==> src/rtl/traffic_light.sv <==
// rtl/traffic_light.sv - two-road fixed-time traffic light controller with pedestrian walk phase
module traffic_light #(
    parameter int HALF_SEC_CYCLES = 50_000_000,
    parameter int T_GREEN         = 5,
    parameter int T_YELLOW        = 2,
    parameter int T_WALK          = 3,
    parameter int T_FLASH         = 3
) (
    input  logic clk,
    input  logic rst,
    output logic Ga,
    output logic Ya,
    output logic Ra,
    output logic Gb,
    output logic Yb,
    output logic Rb,
    output logic Gw,
    output logic Rw
);

    // The second counter only ever has to reach the longest state duration minus one.
    localparam int TMAX_GY = (T_GREEN > T_YELLOW) ? T_GREEN : T_YELLOW;
    localparam int TMAX_WF = (T_WALK > T_FLASH) ? T_WALK : T_FLASH;
    localparam int TMAX    = (TMAX_GY > TMAX_WF) ? TMAX_GY : TMAX_WF;
    localparam int PW      = (HALF_SEC_CYCLES > 1) ? $clog2(HALF_SEC_CYCLES) : 1;
    localparam int CW      = (TMAX > 1) ? $clog2(TMAX) : 1;

    localparam logic [PW-1:0] PRE_MAX = PW'(HALF_SEC_CYCLES - 1);

    typedef enum logic [2:0] {
        A_GRN = 3'd0,
        A_YEL = 3'd1,
        B_GRN = 3'd2,
        B_YEL = 3'd3,
        WALK  = 3'd4,
        FLASH = 3'd5
    } state_e;

    state_e        state_q, state_d;
    state_e        next_state;
    logic [PW-1:0] pre_q, pre_d;
    logic          phase_q, phase_d;
    logic [CW-1:0] sec_q, sec_d;
    logic [CW-1:0] limit;
    logic          half_tick;
    logic          sec_tick;
    logic          illegal;

    // State, prescaler, half-second phase and second counter registers.
    always_ff @(posedge clk or negedge rst) begin
        if (!rst) begin
            state_q <= A_GRN;
            pre_q   <= '0;
            phase_q <= 1'b0;
            sec_q   <= '0;
        end else begin
            state_q <= state_d;
            pre_q   <= pre_d;
            phase_q <= phase_d;
            sec_q   <= sec_d;
        end
    end

    // Tick generation, state sequencing and Moore lamp decode from state and phase.
    always_comb begin
        half_tick  = (pre_q == PRE_MAX);
        sec_tick   = half_tick & phase_q;
        pre_d      = half_tick ? '0 : pre_q + 1'b1;
        phase_d    = phase_q ^ half_tick;

        limit      = CW'(T_GREEN - 1);
        next_state = A_GRN;
        illegal    = 1'b0;
        Ga = 1'b0; Ya = 1'b0; Ra = 1'b0;
        Gb = 1'b0; Yb = 1'b0; Rb = 1'b0;
        Gw = 1'b0; Rw = 1'b0;

        case (state_q)
            A_GRN: begin
                limit      = CW'(T_GREEN - 1);
                next_state = A_YEL;
                Ga = 1'b1; Rb = 1'b1; Rw = 1'b1;
            end
            A_YEL: begin
                limit      = CW'(T_YELLOW - 1);
                next_state = B_GRN;
                Ya = 1'b1; Rb = 1'b1; Rw = 1'b1;
            end
            B_GRN: begin
                limit      = CW'(T_GREEN - 1);
                next_state = B_YEL;
                Gb = 1'b1; Ra = 1'b1; Rw = 1'b1;
            end
            B_YEL: begin
                limit      = CW'(T_YELLOW - 1);
                next_state = WALK;
                Yb = 1'b1; Ra = 1'b1; Rw = 1'b1;
            end
            WALK: begin
                limit      = CW'(T_WALK - 1);
                next_state = FLASH;
                Ra = 1'b1; Rb = 1'b1; Gw = 1'b1;
            end
            FLASH: begin
                limit      = CW'(T_FLASH - 1);
                next_state = A_GRN;
                Ra = 1'b1; Rb = 1'b1; Rw = ~phase_q;
            end
            default: begin
                // Unused encodings show all-red for their single cycle, then restart.
                limit      = '0;
                next_state = A_GRN;
                illegal    = 1'b1;
                Ra = 1'b1; Rb = 1'b1; Rw = 1'b1;
            end
        endcase

        state_d = state_q;
        sec_d   = sec_q;
        if (sec_tick) begin
            if (sec_q == limit) begin
                state_d = next_state;
                sec_d   = '0;
            end else begin
                sec_d = sec_q + 1'b1;
            end
        end
        if (illegal) begin
            state_d = A_GRN;
            sec_d   = '0;
        end
    end

endmodule

==> config.mk <==
export PLATFORM = ihp-sg13g2
export DESIGN_NAME = traffic_light
export DESIGN_NICKNAME = d
export VERILOG_FILES = /design/src/rtl/traffic_light.sv
export SDC_FILE = /design/constraint.sdc
export NUM_CORES = 1
export LEC_CHECK = 0
export ABC_AREA = 0
export BUFFER_PORTS_ARGS = -buffer_cell sg13g2_buf_2
export CAP_MARGIN = 20
export CORE_MARGIN = 20
export CORE_UTILIZATION = 60
export CTS_CLUSTER_DIAMETER = 80
export DETAILED_ROUTE_END_ITERATION = 12
export PLACE_DENSITY = 0.86
export SLEW_MARGIN = 5
export SYNTH_ARGS = -nofsm -noshare
export SYNTH_HDL_FRONTEND = slang
export SYNTH_SLANG_ARGS = --single-unit
==> constraint.sdc <==
create_clock -name clk -period 1.6 [get_ports clk]
set_input_delay 0.16 -clock clk [delete_from_list [all_inputs] [get_ports clk]]
set_output_delay 0.16 -clock clk [all_outputs]
set_load 0.01 [all_outputs]
==> out/metrics.cfg, run 1 <==
[floorplan]
die_x_um = 113
initial_core_util_pct = 64.5
placement_rows = 18
core_um2 = 4930
n_tap_cell = 0
die_area_um2 = 12700
die_y_um = 113
io_pins = 10

[synth]
synth_cells = 181
syn_nets = 183
synth_top_area_share_pct = 50.8
yosysWarnings = 1
synth.area.top_cells = dfrbpq_1 (51%), xnor2_1 (7.3%), nor2_1 (5.2%)
synth-seq-cells = 33
syn_area_um2 = 3180
ys_types = 30
seq_area_frac_synth_pct = 50.8
ys.flop_type = dfrbpq_1
yosysTopAreaCell = dfrbpq_1
avgSynthCellArea_um2 = 17.6

[detailed_routing]
ant_nets = 0
firstDrtPassIters = 4
drc = 0
wl_metal4_um = 372
route.metal3.wl_um = 1810
vias_per_cell = 6.59
wl_metal2_um = 2750
wl_per_cell_um = 23.5
num_vias = 1383
drt_wl_total_um = 4930
drtIter0Drc = 75

[setup_path]
critPathRequiredTime_ns = 1.70
arrival_ns = 1.50
critPathKind = reg2reg
crit_fanout = 8
worstSetupEndpointType = register
start_kind = register

[final_layout]
postLayoutCoreUtil_pct = 69.8
fillCellCount = 205
fin_nets = 207
diodes = 0
area_delta_synth_final_pct = 8.15
layout-drive-gt1-share_pct = 11.9

[sta]
rsz0062_at_grt = false
fin_setup_tns_ns = 0
hold_viol = 0
setup_slack_ns = 0.194
period_minus_slack_ns = 1.41
fin_crit_sh_pct = 87.9
fin_skew_ns = 0.00586
tightest_slew_ns = 0.252
slew_violations = 0
max_freq_mhz = 711
setup_violations = 0
drv_fanout = 0
maxSlewHeadroom_pct = 90.0

[grt]
gr-usage-all-layers_pct = 5.78
grt_pass1_vias = 1345
grt_max_degree = 9
grt_overflow = 0
antenna_found_initial = 0
grt_pass1_wl_um = 8070

[power_and_ir_drop]
power_uw = 1540
p_leak_uw = 0.114
ir_drop_mv = 2.41
p_per_area_nw_per_um2 = 447

[clocking]
clk_pin_slew_ns = 0.04
htree_levels = 3
postCtsSetupBuffers = 0
cts_tree = built
postCtsHoldBufs = 0
clockRootBuffer = buf_4
clockBufferDepth = 2
cts_resized = 0
numClockSinks = 33
clk_latency_ns = 0.22
cts_buffers = 9

[place]
gp_congestion = 0.464
numPortBuffers = 9
dp_slack_ns = 0.229
hpwl_um = 3780

[run]
max-cap-violations = 0

[min_path]
hold_class = in2async

[run_status]
status = completed

-- layout make-up --
cell class	instances	area (um^2)	area share [%]
clock buffer	9	131	3.80
clock inverter	7	38.1	1.11
inverter	10	54.4	1.58
timing repair buffer	20	161	4.69
sequential	33	1620	47.0
multi-input combinational	131	1440	41.9
-- worst max-delay path, stage by stage (launching register included) --
cell      delay, ns
dfrbpq_1       0.25
nand4_1        0.25
or3_1          0.30
buf_1          0.14
nor3_2         0.12
nand2_1        0.09
mux2_1         0.14
-- sequential cells by signal, summed over array words and instances (netlist names) --
| name | flops |
|---|---|
| sec_q | 3 |
| pre_q | 26 |
| state_q | 3 |
| phase_q | 1 |
-- layout by cell type, fill, tap and decap left out --
| cell | synthesis | final |
|---|---|---|
| dfrbpq_1 | 33 | 33 |
| nor2_1 | 23 | 23 |
| inv_1 | 10 | 17 |
| xnor2_1 | 16 | 16 |
| nand2_1 | 11 | 11 |
| buf_1 | 2 | 11 |
| nand3_1 | 10 | 10 |
| buf_4 | 2 | 9 |
| buf_2 | 3 | 9 |
| nand4_1 | 8 | 8 |
| xor2_1 | 8 | 8 |
| o21ai_1 | 7 | 7 |
| nor4_1 | 6 | 6 |
| a21o_1 | 5 | 5 |
| nand2b_1 | 4 | 4 |
| nor2b_1 | 3 | 3 |
| and2_1 | 3 | 3 |
| or4_1 | 3 | 3 |
| nor4_2 | 3 | 3 |
| and4_1 | 3 | 3 |
| mux2_1 | 3 | 3 |
| a21oi_1 | 3 | 3 |
| or2_1 | 2 | 2 |
| nor3_2 | 2 | 2 |
| nor2b_2 | 2 | 2 |
| a221oi_1 | 2 | 2 |
| or3_1 | 1 | 1 |
| nor3_1 | 1 | 1 |
| and3_1 | 1 | 1 |
| a22oi_1 | 1 | 1 |
-- per-stage QoR --
step | cells | area (um^2) | hold WS (ns)
finish | 210 | 3440 | 0.144
CTS | 210 | 3440 | 0.142
global placement | 194 | 3270 | 0.279
detailed placement | 194 | 3270 | 0.284
global route | 210 | 3440 | 0.138
floorplan | 181 | 3180 | 0.257
-- layer usage --
metal	global-route usage, %	up-vias	part of all wire, %
Metal3	7.67	69	37
Metal2	16.4	612	56
Metal1	-	702	-
Metal4	0.231	0	7.5
Metal5	0	-	0
-- logic make-up after synthesis --
| logic type | synth area share, % |
|---|---|
| compound gates | 6.10 |
| flops | 50.8 |
| mux | 1.71 |
| simple gates | 26.5 |
| buf+inv | 3.93 |
| xor+xnor | 10.9 |
-- Yosys cell counts (all sizes together) (2+ instances only) --
library cell	instances
a21o	5
a21oi	3
a221oi	2
and2	3
and4	3
buf	7
dfrbpq	33
inv	10
mux2	3
nand2	11
nand2b	4
nand3	10
nand4	8
nor2	23
nor2b	5
nor3	3
nor4	9
o21ai	7
or2	2
or4	3
xnor2	16
xor2	8
-- path summary, 6_finish.rpt --
| path | startpoint | end | slack [ns] | depth (start not counted) |
|---|---|---|---|---|
| max | pre_q[0] | pre_q[17] | 0.19 | 6 |
| min | rst | state_q[0] | 0.14 | 1 |
| max reg2reg | pre_q[0] | pre_q[17] | 0.19 | 6 |
| min reg2reg | pre_q[3] | pre_q[3] | 0.30 | 1 |
| max in group asynchronous | rst | pre_q[4] | 1.00 | 3 |
| min in group clk | pre_q[3] | pre_q[3] | 0.30 | 1 |
-- power breakdown --
group | switching [uW] | internal, uW
logic | 10.8 | 2.49
clock network | 201 | 219
registers | 0 | 1100
total | 212 | 1320
No activity file was read; power rests on OpenSTA's default activity.
==> run 2: changes to the inputs <==
Settings changed: CELL_PAD_IN_SITES_DETAIL_PLACEMENT set to 0, CELL_PAD_IN_SITES_GLOBAL_PLACEMENT set to 1, CORE_UTILIZATION 60 to 49.
==> run 2 against run 1 <==
Effect of this change: sequential power hardly changed; global-route usage down 0.50 points; critical path depth fell by 1; cell area fell by 0.11%; fmax is 0.61% higher.
==> out/metrics.cfg, run 2 (synthesized netlist as in run 1, its figures left out) <==
[floorplan]
die_x_um = 121  ; was 113 um
initial_core_util_pct = 52.5  ; was 64.5%
die_y_um = 121  ; was 113 um
die_area_um2 = 14500  ; was 12,700 um^2
io_pins = 10  ; unchanged
n_tap_cell = 0  ; unchanged
core_um2 = 6060  ; was 4930 um^2
placement_rows = 20  ; was 18

[place]
post_dp_cell_area_um2 = 3270  ; about the same
gp_congestion = 0.463  ; was 0.464
hpwl_um = 3700  ; was 3780 um
numPortBuffers = 9  ; unchanged

[setup_path]
crit_buf_inv = 0  ; was 1
cp_top_family = simple AND/OR/NAND/NOR gates  ; unchanged
critPathRequiredTime_ns = 1.70  ; about the same
cp-startpoint = pre_q[0]  ; unchanged
crit_fanout = 8  ; unchanged
arrival_ns = 1.50  ; about the same
crit_slowest_cell = or3_1  ; unchanged
start_kind = register  ; unchanged
critPathKind = reg2reg  ; unchanged
max_stage_delay_ns = 0.33  ; was 0.30 ns
worstSetupEndpointType = register  ; unchanged
r2r_start = pre_q[0]  ; unchanged
worstPathCellList = nand4_1 > or3_1 > nor4_1 > xnor2_1 > nor2_1  ; was nand4_1 > or3_1 > buf_1 > nor3_2 > nand2_1 > mux2_1

[power_and_ir_drop]
p_per_area_nw_per_um2 = 447  ; about the same
ir_drop_mv = 3.88  ; was 2.41 mV
swShare_pct = 13.7  ; was 13.8%
pwr-share-comb_pct = 0.9  ; about the same
pwr-share-seq_pct = 71.8  ; about the same
p_int_uw = 1330  ; was 1320 uW
power_uw = 1540  ; about the same
pwr-share-clk_pct = 27.3  ; was 27.4%
power.switching_uw = 211  ; was 212 uW
p_leak_uw = 0.176  ; was 0.114 uW

[sta]
maxSlewHeadroom_pct = 89.5  ; was 90.0%
hold_viol = 0  ; unchanged
setup_violations = 0  ; unchanged
slew_violations = 0  ; unchanged
fin_crit_sh_pct = 87.3  ; was 87.9%
drv_fanout = 0  ; unchanged
fin_setup_tns_ns = 0  ; unchanged
tightest_slew_ns = 0.262  ; was 0.252 ns
whs_ns = 0.182  ; was 0.144 ns
max_freq_mhz = 716  ; was 711 MHz
period_minus_slack_ns = 1.40  ; was 1.41 ns
rsz0062_at_grt = false  ; unchanged
fin_skew_ns = 0.00340  ; was 0.00586 ns

[grt]
grt_max_degree = 9  ; unchanged
grt_overflow = 0  ; unchanged
gr-usage-all-layers_pct = 5.28  ; was 5.78%
antenna_found_initial = 0  ; unchanged
grt_pass1_wl_um = 8240  ; was 8070 um
grt_pass1_vias = 1355  ; was 1,345

[detailed_routing]
drtIter0Drc = 72  ; was 75
num_vias = 1366  ; was 1,383
ant_nets = 0  ; unchanged
firstDrtPassIters = 4  ; unchanged
drc = 0  ; unchanged
drt_wl_total_um = 5050  ; was 4930 um
wl_per_cell_um = 24.1  ; was 23.5 um
vias_per_cell = 6.54  ; was 6.59

[clocking]
clk_pin_slew_ns = 0.04  ; about the same
postCtsHoldBufs = 0  ; unchanged
cts_resized = 0  ; unchanged
clockRootBuffer = buf_4  ; unchanged
numClockSinks = 33  ; unchanged
cts_tree = built  ; unchanged
postCtsSetupBuffers = 0  ; unchanged
clk_latency_ns = 0.22  ; about the same
cts_buffers = 9  ; unchanged
htree_levels = 3  ; unchanged
clockBufferDepth = 2  ; unchanged

[final_layout]
regMostFlops = pre_q  ; unchanged
area_delta_synth_final_pct = 8.04  ; was 8.15%
final_common_cell = dfrbpq_1  ; unchanged
final_cell_mix = dfrbpq_1 (33), nor2_1 (23), inv_1 (17), xnor2_1 (16)  ; unchanged
fin_nets = 206  ; was 207
reg_top3 = pre_q (26), sec_q (3), state_q (3)  ; unchanged
largest_reg_flops = 26  ; unchanged
diodes = 0  ; unchanged
postLayoutCoreUtil_pct = 56.7  ; was 69.8%
finalInstanceArea_um2 = 3440  ; about the same
layout-drive-gt1-share_pct = 12.9  ; was 11.9%

[run_status]
status = completed  ; unchanged

[run]
max-cap-violations = 0  ; unchanged

[min_path]
hold_class = in2async  ; unchanged

[run 2: path summary, 6_finish.rpt]
kind	slack, ns	cells after the start	endpoint
min in group clk	0.29	1	pre_q[24]
min reg2reg	0.29	1	pre_q[24]
max reg2reg	0.20	5	pre_q[21]
min	0.18	1	pre_q[3]
max	0.20	5	pre_q[21]
max in group asynchronous	0.98	3	pre_q[20]
[run 2: layout make-up]
class	instances	area [um^2]
fillers	335	2620
flip-flops and latches	33	1620
multi-input cells	131	1440
repair buffers	19	158
clock buffers	9	131
inverters	10	54.4
clock inverters	7	38.1
[run 2: power by group through the flow]
stage	registers, uW	clock network, uW	logic [uW]
6_report	1100	419	13.2
5_1_grt	1100	477	14.7
3_5_place_dp	1120	0	13.5
4_1_cts	1100	438	13.6
2_1_floorplan	1120	0	0.0176
3_3_place_gp	1120	0	13.0
[run 2: stage by stage]
stage	setup WS, ns	instances
2_1_floorplan	0.466	181
3_3_place_gp	0.251	193
3_5_place_dp	0.236	193
4_1_cts	0.223	209
5_1_grt	0.122	209
6_report	0.202	209
[run 2: worst register-to-register path, stage by stage, from the launching register on]
cell	delay [ns]
dfrbpq_1	0.25
nand4_1	0.25
or3_1	0.33
nor4_1	0.27
xnor2_1	0.15
nor2_1	0.05
[run 2: metal layers]
metal | up-vias | wire [um] | GRT usage, %
Metal5 | - | 0 | 0
Metal4 | 0 | 169 | 0
Metal3 | 38 | 1980 | 7.66
Metal2 | 624 | 2900 | 14.3
Metal1 | 704 | - | -
==> run 3: changes to the inputs <==
Clock period 1.6 ns to 1.4 ns, I/O delays scaled along.
==> run 3 against run 2 <==
Effect of this change: sequential cell count is the same; via count shrank 1.8%; sequential power grew 15%; cell count grew 2.4%; clock power grew 19%; clock skew grew 0.0050 ns; worst setup slack lost 0.093 ns; fmax grew 8.3%; sequential share of layout area shrank 0.54 points; first-iteration DRC count shrank 4.2%.
==> out/metrics.cfg, run 3 (synthesized netlist as in run 1, its figures left out) <==
[clocking]
cts_buffers = 9  ; unchanged
htree_levels = 3  ; unchanged
clockBufferDepth = 2  ; unchanged
clk_pin_slew_ns = 0.05  ; was 0.04 ns
clockRootBuffer = buf_4  ; unchanged
clk_latency_ns = 0.23  ; was 0.22 ns
cts_tree = built  ; unchanged
numClockSinks = 33  ; unchanged

[final_layout]
largest_reg_flops = 26  ; unchanged
regMostFlops = pre_q  ; unchanged
final_cell_mix = dfrbpq_1 (33), nor2_1 (23), inv_1 (17), xnor2_1 (16), buf_1 (14)  ; was dfrbpq_1 (33), nor2_1 (23), inv_1 (17), xnor2_1 (16)
finalInstanceArea_um2 = 3480  ; was 3440 um^2
area_delta_synth_final_pct = 9.29  ; was 8.04%
diodes = 0  ; unchanged
reg_top3 = pre_q (26), sec_q (3), state_q (3)  ; unchanged
final_common_cell = dfrbpq_1  ; unchanged
layout-drive-gt1-share_pct = 12.1  ; was 12.9%
fin_nets = 211  ; was 206

[detailed_routing]
ant_nets = 0  ; unchanged
wl_per_cell_um = 22.8  ; was 24.1 um
vias_per_cell = 6.27  ; was 6.54
wl_metal2_um = 2780  ; was 2900 um
drc = 0  ; unchanged
drt_wl_total_um = 4880  ; was 5050 um
drtIter0Drc = 69  ; was 72
num_vias = 1341  ; was 1,366
route.metal3.wl_um = 2040  ; was 1980 um
wl_metal4_um = 54  ; was 169 um
firstDrtPassIters = 4  ; unchanged

[setup_path]
crit_buf_inv = 2  ; was 0
max_stage_delay_ns = 0.24  ; was 0.33 ns
r2r_start = pre_q[0]  ; unchanged
arrival_ns = 1.41  ; was 1.50 ns
crit_slowest_cell = dfrbpq_1  ; was or3_1
cp_top_family = simple AND/OR/NAND/NOR gates  ; unchanged
worstPathCellList = nand4_1 > buf_4 > nor2_1 > nand4_1 > buf_1 > or4_1 > a21o_1  ; was nand4_1 > or3_1 > nor4_1 > xnor2_1 > nor2_1
cp-startpoint = pre_q[0]  ; unchanged
worstSetupEndpointType = register  ; unchanged
crit_fanout = 8  ; unchanged
critPathRequiredTime_ns = 1.52  ; was 1.70 ns
critPathKind = reg2reg  ; unchanged
crit_path_frequent_cell = nand4_1
start_kind = register  ; unchanged

[sta]
drv_fanout = 0  ; unchanged
fin_setup_tns_ns = 0  ; unchanged
slew_violations = 0  ; unchanged
tightest_slew_ns = 0.260  ; was 0.262 ns
period_minus_slack_ns = 1.29  ; was 1.40 ns
maxSlewHeadroom_pct = 89.6  ; was 89.5%
fin_skew_ns = 0.00844  ; was 0.00340 ns
max_freq_mhz = 775  ; was 716 MHz
hold_viol = 0  ; unchanged
setup_violations = 0  ; unchanged
rsz0062_at_grt = false  ; unchanged
fin_crit_sh_pct = 92.2  ; was 87.3%

[grt]
grt_pass1_wl_um = 7910  ; was 8240 um
antenna_found_initial = 0  ; unchanged
grt_max_degree = 9  ; unchanged
gr-usage-all-layers_pct = 5.07  ; was 5.28%
grt_overflow = 0  ; unchanged
grt_pass1_vias = 1384  ; was 1,355

[power_and_ir_drop]
p_per_area_nw_per_um2 = 510  ; was 447 nW/um^2
power_uw = 1770  ; was 1540 uW
p_leak_uw = 0.177  ; was 0.176 uW
ir_drop_mv = 2.26  ; was 3.88 mV

[run_status]
status = completed  ; unchanged

[floorplan]
die_x_um = 121  ; unchanged
n_tap_cell = 0  ; unchanged
io_pins = 10  ; unchanged
core_um2 = 6060  ; unchanged
die_y_um = 121  ; unchanged
placement_rows = 20  ; unchanged
initial_core_util_pct = 52.5  ; unchanged
die_area_um2 = 14500  ; unchanged

[place]
post_dp_cell_area_um2 = 3290  ; was 3270 um^2
hpwl_um = 3570  ; was 3700 um
gp_congestion = 0.463  ; about the same
numPortBuffers = 9  ; unchanged

[run]
max-cap-violations = 0  ; unchanged

[min_path]
hold_class = in2async  ; unchanged

-- run 3: path summary, 6_finish.rpt --
| kind | end | slack [ns] | cells past startpoint |
|---|---|---|---|
| max | state_q[2] | 0.11 | 7 |
| min | pre_q[9] | 0.15 | 1 |
| max reg2reg | state_q[2] | 0.11 | 7 |
| min reg2reg | pre_q[3] | 0.30 | 1 |
| max in group asynchronous | pre_q[25] | 0.85 | 3 |
| min in group clk | pre_q[3] | 0.30 | 1 |
-- run 3: final cells by class --
class,count,area (um^2)
Fill cell,316,2580
Multi-Input combinational cell,131,1440
Sequential cell,33,1620
Clock buffer,9,131
Inverter,10,54.4
Timing Repair Buffer,24,198
Clock inverter,7,38.1
-- run 3: stage by stage --
| stage | util (%) | hold slack [ns] | cells | setup slack, ns |
|---|---|---|---|---|
| 5_1_grt | 57.4 | 0.130 | 214 | 0.0309 |
| 6_report | 57.4 | 0.148 | 214 | 0.110 |
| 3_5_place_dp | 54.4 | 0.285 | 197 | 0.0797 |
| 4_1_cts | 57.2 | 0.147 | 213 | 0.0703 |
| 2_1_floorplan | - | 0.237 | 181 | 0.266 |
| 3_3_place_gp | 54.4 | 0.280 | 197 | 0.126 |
-- run 3: what timing repair did --
action	in CTS	in global routing
resized for setup	0	0
hold buffers	0	0
setup endpoints to repair	0	10
setup buffers	0	1
-- run 3: report_power, final --
group | switching [uW] | internal (uW)
Clock | 247 | 250
Sequential | 0 | 1260
Combinational | 12.7 | 2.86
Total | 260 | 1510
-- run 3: metal layers --
metal,up-vias,GRT usage [%],part of all wire [%]
Metal1,707,-,-
Metal2,620,12.8,57
Metal3,14,8.06,42
Metal4,0,0,1.1
Metal5,-,0,0
